**config.mk**
```make
export PLATFORM = ihp-sg13g2
export DESIGN_NAME = imem_loader
export DESIGN_NICKNAME = d
export VERILOG_FILES = /design/src/rtl/imem_pkg.sv /design/src/rtl/byte_packer.sv /design/src/rtl/imem_loader.sv
export SDC_FILE = /design/constraint.sdc
export NUM_CORES = 1
export LEC_CHECK = 0
export BUFFER_PORTS_ARGS = -buffer_cell sg13g2_buf_1
export CORE_MARGIN = 20
export CORE_UTILIZATION = 45
export DETAILED_ROUTE_END_ITERATION = 10
export GPL_TIMING_DRIVEN = 0
export PLACE_DENSITY = 0.76
export SYNTH_ARGS = -nofsm -noshare
export SYNTH_HDL_FRONTEND = slang
export SYNTH_SLANG_ARGS = --single-unit
```
**constraint.sdc**
```tcl
create_clock -name clk -period 2 [get_ports clk]
set_clock_uncertainty 0.15 [all_clocks]
set_input_delay 0.2 -clock clk [delete_from_list [all_inputs] [get_ports clk]]
set_output_delay 0.2 -clock clk [all_outputs]
set_load 0.005 [all_outputs]
```
**src/rtl/imem_pkg.sv**
```systemverilog
// Shared instruction-memory definitions: geometry of the instruction RAM/ROM
// and the loader state encoding, plus the word-count clamp used by the loader.
package imem_pkg;

    localparam int IMEM_ADDR_W = 8;
    localparam int IMEM_WORDS  = 64;
    localparam int INSTR_W     = 32;

    typedef enum logic [1:0] {
        IDLE  = 2'd0,
        LOAD  = 2'd1,
        WRITE = 2'd2,
        DONE  = 2'd3
    } loader_state_t;

    // Limit a requested word count to the memory capacity so the
    // write address can never wrap past the last word.
    function automatic logic [6:0] clamp_count(input logic [6:0] n, input int max_words);
        return (int'(n) > max_words) ? 7'(max_words) : n;
    endfunction

endpackage

```
**src/rtl/byte_packer.sv**
```systemverilog
// Little-endian byte assembler: the k-th accepted byte lands in byte lane k
// of the output word. word_full flags the accept that completes a word.
module byte_packer
    import imem_pkg::*;
#(
    parameter int DATA_W = INSTR_W
) (
    input  logic              clk,
    input  logic              rst_n,
    input  logic              clear,
    input  logic              accept,
    input  logic [7:0]        byte_data,
    output logic              word_full,
    output logic [DATA_W-1:0] word
);

    localparam int LANES = DATA_W / 8;

    logic [1:0] byte_idx_reg;

    // Byte counter: position of the next byte within the word.
    always_ff @(posedge clk or negedge rst_n) begin
        if (!rst_n) begin
            byte_idx_reg <= '0;
        end else if (clear) begin
            byte_idx_reg <= '0;
        end else if (accept) begin
            byte_idx_reg <= byte_idx_reg + 2'd1;
        end
    end

    assign word_full = accept && (byte_idx_reg == 2'(LANES - 1));

    genvar gi;
    generate
        for (gi = 0; gi < LANES; gi++) begin : g_lane
            logic [7:0] lane_reg;

            // Lane gi captures the byte accepted while the counter points at it.
            always_ff @(posedge clk or negedge rst_n) begin
                if (!rst_n) begin
                    lane_reg <= '0;
                end else if (clear) begin
                    lane_reg <= '0;
                end else if (accept && (byte_idx_reg == 2'(gi))) begin
                    lane_reg <= byte_data;
                end
            end

            assign word[8*gi +: 8] = lane_reg;
        end
    endgenerate

endmodule

```
**src/rtl/imem_loader.sv**
```systemverilog
// Instruction-memory loader: accepts a byte stream, packs it into 32-bit
// words and writes them to consecutive word addresses while holding the core.
module imem_loader
    import imem_pkg::*;
#(
    parameter int ADDR_W    = IMEM_ADDR_W,
    parameter int DATA_W    = INSTR_W,
    parameter int MAX_WORDS = IMEM_WORDS
) (
    input  logic              clk,
    input  logic              rst_n,
    input  logic              start,
    input  logic [6:0]        word_count,
    input  logic              abort,
    input  logic              byte_valid,
    input  logic [7:0]        byte_data,
    output logic              byte_ready,
    output logic              mem_we,
    output logic [ADDR_W-1:0] mem_addr,
    output logic [DATA_W-1:0] mem_wdata,
    output logic              cpu_hold,
    output logic              busy,
    output logic              done
);

    localparam int IDX_W = ADDR_W - 2;

    loader_state_t     state_reg, state_next;
    logic [IDX_W-1:0]  word_idx_reg;
    logic [6:0]        count_reg;
    logic [6:0]        clamped_count;
    logic              start_load;
    logic              next_word;
    logic              packer_clear;
    logic              accept;
    logic              word_full;
    logic              last_word;
    logic [DATA_W-1:0] packed_word;

    assign clamped_count = clamp_count(word_count, MAX_WORDS);
    assign accept        = (state_reg == LOAD) && byte_valid;
    assign last_word     = ((7'(word_idx_reg) + 7'd1) == count_reg);

    byte_packer #(.DATA_W(DATA_W)) u_packer (
        .clk       (clk),
        .rst_n     (rst_n),
        .clear     (packer_clear),
        .accept    (accept),
        .byte_data (byte_data),
        .word_full (word_full),
        .word      (packed_word)
    );

    // State register plus latched word count and current word index.
    always_ff @(posedge clk or negedge rst_n) begin
        if (!rst_n) begin
            state_reg    <= IDLE;
            count_reg    <= '0;
            word_idx_reg <= '0;
        end else begin
            state_reg <= state_next;
            if (start_load) begin
                count_reg    <= clamped_count;
                word_idx_reg <= '0;
            end else if (next_word) begin
                word_idx_reg <= word_idx_reg + 1'b1;
            end
        end
    end

    // Next-state logic; abort wins over progress in LOAD and WRITE.
    always_comb begin
        state_next   = state_reg;
        start_load   = 1'b0;
        next_word    = 1'b0;
        packer_clear = 1'b0;
        unique case (state_reg)
            IDLE: begin
                if (start) begin
                    start_load   = 1'b1;
                    packer_clear = 1'b1;
                    state_next   = (clamped_count == 7'd0) ? DONE : LOAD;
                end
            end
            LOAD: begin
                if (abort) begin
                    packer_clear = 1'b1;
                    state_next   = IDLE;
                end else if (word_full) begin
                    state_next = WRITE;
                end
            end
            WRITE: begin
                if (abort) begin
                    packer_clear = 1'b1;
                    state_next   = IDLE;
                end else if (last_word) begin
                    state_next = DONE;
                end else begin
                    next_word    = 1'b1;
                    packer_clear = 1'b1;
                    state_next   = LOAD;
                end
            end
            DONE: begin
                state_next = IDLE;
            end
            default: begin
                state_next = IDLE;
            end
        endcase
    end

    // Outputs decode only registered state; address/data are zero off-write.
    assign byte_ready = (state_reg == LOAD);
    assign mem_we     = (state_reg == WRITE);
    assign mem_addr   = (state_reg == WRITE) ? {word_idx_reg, 2'b00} : '0;
    assign mem_wdata  = (state_reg == WRITE) ? packed_word : '0;
    assign busy       = (state_reg != IDLE);
    assign cpu_hold   = (state_reg != IDLE);
    assign done       = (state_reg == DONE);

endmodule

```
==> results of run 1 <==
per-layer routing:
metal,global-route usage [%],wire (µm)
Metal2,19.6,6240
Metal3,10.7,4820
Metal4,0.129,295
Metal5,0,0
path summary, 6_finish.rpt:
path                                    start                              to  slack, ps  depth (start not counted)
max in group asynchronous               rst_n  u_packer.g_lane[1].lane_reg[0]        960                          4
worst max-delay path             state_reg[0]  u_packer.g_lane[3].lane_reg[6]        140                         11
min in group asynchronous               rst_n  u_packer.g_lane[2].lane_reg[2]        380                          3
worst min register to register   count_reg[3]                    count_reg[3]        150                          2
worst max register to register   state_reg[0]  u_packer.g_lane[3].lane_reg[6]        140                         11
worst min-delay path            word_count[1]                    count_reg[1]         10                          3
cell type report:
| class | instances | share of cell area (%) |
|---|---|---|
| clock buffer | 9 | 2.15 |
| clock inverter | 7 | 0.626 |
| tie | 2 | 0.238 |
| multi-input combinational | 237 | 40.0 |
| inverter | 15 | 1.37 |
| timing repair buffer | 99 | 12.7 |
| buffer | 23 | 3.43 |
| sequential | 49 | 39.4 |
synthesized netlist by cell type:
cell type and n:
buf_1 17, nor4_1 3, a21o_1 2, a22oi_1 1, nand2_1 20, buf_4 3, nand4_1 6, nand2b_1 11
mux2_1 10, a21oi_2 1, or2_1 4, nand3b_1 1, nor3_2 22, nor2b_2 1, tielo 1, a21oi_1 33
nor3_1 8, buf_2 2, nand3_1 6, xnor2_1 3, dfrbpq_1 49, a221oi_1 2, and2_1 36, o21ai_1 12
or3_1 7, and3_1 1, inv_1 15, xor2_1 3, nor2_1 25, buf_8 1, nor2b_1 19
worst max-delay path: cells and delay by family, from the launching register on:
kind,cells,cell delay [ps]
compound gates,1,60
simple gates,5,680
flops,1,190
buf+inv,5,650
through the flow:
step	std cells	hold slack [ps]	power (mW)	setup slack, ps
global placement	388	137	2.38	210
finish	441	10.8	2.89	136
floorplan	326	120	2.18	504
CTS	438	1.13	2.87	6.33
detailed placement	416	144	2.47	-71.1
global route	441	4.87	3.03	2.08
logic make-up (layout without fill, tap and decap cells):
| group | Yosys count | in the layout | share of synthesized area [%] |
|---|---|---|---|
| AND/OR/NAND/NOR | 170 | 170 | 32.6 |
| flip-flops | 49 | 49 | 46.8 |
| other | 1 | 2 | 0.142 |
| buffers and inverters | 38 | 153 | 5.66 |
| AO/OA/AOI/OAI | 51 | 51 | 9.52 |
| multiplexers | 10 | 10 | 3.54 |
| XOR/XNOR | 6 | 6 | 1.70 |
power by group:
group / internal, mW / total [mW] / switching, mW
clock: 0.177 / 0.402 / 0.225
sequential: 1.56 / 1.65 / 0.0908
combinational: 0.331 / 0.836 / 0.505
total: 2.07 / 2.89 / 0.820
what timing repair did:
| action | CTS | global route |
|---|---|---|
| gates resized for setup | 1 | 9 |
| hold buffers | 4 | 0 |
| setup buffers | 2 | 3 |
| hold endpoints to repair | 4 | 0 |
| gates cloned | 0 | 0 |
| pin swaps | 1 | 1 |
| endpoints found under the setup margin | 42 | 57 |
==> summary.txt, run 1 <==
Status
  – Status: completed

Routing
  – Final ANT Viol Nets: 0
  – DR iter-0 viols: 154
  – Via Count: 2591
  – Detailed-route wire length: 11400 µm
  – DR vias/cell: 5.88
  – DRT Pass-1 Iters: 4
  – Routed length per instance: 25.7 µm
  – DRC errors left: 0

Synth
  – Yosys warning total: 1
  – Seq/Total Area, Yosys: 46.8%
  – Top cells by area, synth: dfrbpq_1, nor3_2, and2_1
  – Post-Syn Instances: 325
  – Synth area leader: dfrbpq_1
  – Share of the synthesized area in the top cell type: 46.8%
  – Seq cells post-synth: 49
  – Area of the mapped netlist: 5130 µm²
  – Netlist cell types: 31
  – Post-Syn Area per Cell: 15.8 µm²

Worst setup path
  – Setup crit start kind: register
  – Critical-path top delay cell: dfrbpq_1
  – CP most frequent cell: buf_1
  – Worst Path Max Fanout: 8
  – Critical Path AT: 1810 ps
  – Crit path cell chain: buf_1 -> nor2b_2 -> nand3_1 -> or2_1 -> buf_1 -> buf_1 -> buf_1 -> buf_1 -> nor2_1 -> a21oi_1 -> nor3_2
  – Critical path class: reg -> reg
  – Crit. End Element: register
  – CP required: 1950 ps
  – Worst path max stage delay: 190 ps

Timing
  – Final setup vio count: 0
  – Final hold viol count: 0
  – Final min period: 1860 ps
  – Final Max Tran Viols: 0
  – Max-fanout violation count: 0
  – Sum Neg Setup Slack: 0 ps
  – Worst-Margin Slew: 430 ps
  – Fmax: 0.536 GHz
  – Fin crit share: 93.2%
  – RSZ-0062 raised after global routing: false
  – Slew HR: 82.8%

CTS
  – CTS tree: done
  – CTS root buffer: buf_4
  – Clock sink count: 49
  – H-tree depth: 3
  – CTS Buf Count: 9
  – Clock Latency Late Sink: 230 ps
  – Clk buf depth: 2
  – Worst-path clk slew: 50 ps

Pwr
  – PwrDens: 475 nW/µm²
  – Peak VDD IR: 0.00314 V
  – Leakage: 328 nW

Place
  – DPL Wire Length: 8920 µm
  – GP Congestion: 0.524
  – Placed Area: 5790 µm²
  – Port Buffers: 62

Min path
  – Worst Hold Class: in -> reg

Final layout
  – Antenna diode count: 0
  – Area of the multi-input gates: 2440 µm²
  – Number of flip-flops under the largest register name: 32
  – Sequential cell area: 2400 µm²
  – Area Overhead vs Synth: 18.7%
  – Fillers: 610
  – Most common cell after layout, fill and taps aside: buf_1
  – Most frequent cells in the layout: buf_1, dfrbpq_1, and2_1, a21oi_1, nor2_1
  – Design Area, Final: 6090 µm²
  – Finished Core Util: 56.0%
  – Share of post-route cells with drive strength above 1: 11.1%
  – Fin nets: 456

Die
  – Cell Rows: 27
  – # IOs: 65
  – Starting density of the core: 47.1%
  – # Taps: 0
  – Die area: 21500 µm²
  – Die width: 147 µm
  – Die Height: 147 µm
  – Core Region: 10900 µm²

Global routing
  – GRT overflow: 0
  – Initial antenna violation count: 0
  – Total GRT Usage: 7.31%
  – First-pass GRT wire length: 17800 µm
  – Largest net degree at the start of global routing: 9
  – Vias in the first global route: 2658

Job
  – Total of max-cap violations: 0
Power figures use the tool's default switching activity.
==> run 2, diff against run 1 <==
Settings changed: CORE_ASPECT_RATIO set to 1.2.
==> summary.txt, run 2 (synthesis results as in run 1) <==
Global routing
  – Initial antenna violation count: 0
  – GRT overflow: 0
  – Vias in the first global route: 2657
  – Total GRT Usage: 7.47%
  – Largest net degree at the start of global routing: 9
  – First-pass GRT wire length: 17700 µm

Die
  – Die width: 137 µm
  – Die area: 21600 µm²
  – Starting density of the core: 46.6%
  – Cell Rows: 30
  – Core Region: 11000 µm²
  – Die Height: 157 µm
  – # Taps: 0
  – # IOs: 65

Final layout
  – Share of post-route cells with drive strength above 1: 11.7%
  – Most common cell after layout, fill and taps aside: buf_1
  – Area Overhead vs Synth: 19.7%
  – Design Area, Final: 6140 µm²
  – Area of the multi-input gates: 2430 µm²
  – Antenna diode count: 0
  – Non-filler instance count after layout: 444
  – Fillers: 627
  – Number of flip-flops under the largest register name: 32
  – Fin nets: 459
  – Sequential cell area: 2400 µm²
  – Most frequent cells in the layout: buf_1, dfrbpq_1, and2_1, a21oi_1, nor2_1

Routing
  – Via Count: 2629
  – DR iter-0 viols: 158
  – DR vias/cell: 5.92
  – DRC errors left: 0
  – Final ANT Viol Nets: 0
  – Routed length per instance: 25.8 µm
  – DRT Pass-1 Iters: 5
  – Detailed-route wire length: 11500 µm

Pwr
  – PwrDens: 473 nW/µm²
  – Leakage: 330 nW
  – Peak VDD IR: 0.00532 V
  – Total Power Consumption: 2.90 mW

Timing
  – Final min period: 1880 ps
  – Slew HR: 82.2%
  – Max-fanout violation count: 0
  – Fmax: 0.532 GHz
  – Worst setup margin: 120 ps
  – Final hold viol count: 0
  – Worst-Margin Slew: 446 ps
  – Final setup vio count: 0
  – Fin crit share: 94.0%
  – Final Max Tran Viols: 0
  – WHS: 64.5 ps

Place
  – Port Buffers: 62
  – DPL Wire Length: 8880 µm
  – Placed Area: 5780 µm²
  – Pre-CTS WS: -88.3 ps
  – Placed Cells incl. Taps: 415
  – GP Congestion: 0.532

Status
  – Status: completed

Worst setup path
  – Critical path class: reg -> reg
  – Crit. End Element: register
  – Critical Path AT: 1840 ps
  – CP required: 1960 ps
  – Reg2Reg Launch Point: word_idx_reg[3]
  – FF-to-FF End: u_packer.g_lane[0].lane_reg[5]
  – R2r setup slk: 120 ps
  – Setup crit start kind: register
  – Worst Path Max Fanout: 8
  – R2R cell count: 12

CTS
  – Worst-path clk slew: 50 ps
  – CTS Buf Count: 9
  – Clk buf depth: 2
  – Clock Latency Late Sink: 240 ps
  – Clock sink count: 49
  – H-tree depth: 3
  – CTS tree: done
  – CTS root buffer: buf_4

Min path
  – Hold Crit Depth: 3
  – Hold Path Origin: byte_data[7]
  – Hold Path Sink: u_packer.g_lane[2].lane_reg[7]
  – Worst Hold Class: in -> reg

Job
  – Total of max-cap violations: 0
-- run 2: power by group --
group | switching, mW | internal [mW]
clock network | 0.229 | 0.176
logic | 0.500 | 0.346
registers | 0.0878 | 1.56
total | 0.816 | 2.08
-- run 2: worst max path at each step --
stage	startpoint	endpoint	slack, ps	cells after the start
2_1_floorplan	word_idx_reg[3]	u_packer.byte_idx_reg[0]	500	9
3_3_place_gp	rst_n	count_reg[5]	200	1
3_5_place_dp	word_idx_reg[3]	u_packer.g_lane[0].lane_reg[5]	-90	11
4_1_cts	state_reg[1]	mem_wdata[25]	4	9
5_1_grt	word_idx_reg[3]	u_packer.g_lane[0].lane_reg[2]	-3	12
6_report	word_idx_reg[3]	u_packer.g_lane[0].lane_reg[5]	120	12
-- run 2: what timing repair did --
action	4_1_cts	5_1_grt
pin swaps	1	1
hold buffers	6	0
setup buffers	1	6
cloned	0	0
resized for setup	3	8
endpoints found under the hold margin	6	0
endpoints found under the setup margin	47	51
-- run 2: area by class of cell --
cell class	count	share of cell area, %
repair buffers	102	13.5
inverters	15	1.36
flip-flops and latches	49	39.1
clock inverters	7	0.621
clock buffers	9	2.13
tie cells	2	0.236
multi-input cells	237	39.7
plain buffers	23	3.40
-- run 2: layer usage --
metal / up-vias / wire length, µm / GRT usage (%) / part of all wire, %
Metal2: 1201 / 6150 / 19.8 / 54
Metal1: 1355 / - / - / -
Metal3: 71 / 4920 / 11.3 / 43
Metal4: 2 / 375 / 0 / 3.3
Metal5: - / 11 / 0 / 0.096
-- run 2: per-stage QoR --
stage          setup TNS [ps]  utilization [%]
5_1_grt                 -2.59             55.8
6_report                    0             55.8
4_1_cts                     0             55.1
3_5_place_dp            -1340             52.6
3_3_place_gp                0             50.8
2_1_floorplan               0                -
-- run 2: worst max-delay path: stages (launching register included) --
cell      delay [ps]
dfrbpq_1         190
buf_8             70
buf_2            120
nand4_1          110
buf_2            120
nor4_1           130
nor3_1            60
a221oi_1         130
buf_2            130
a21oi_2          130
buf_4            120
buf_2            150
nor3_2           120
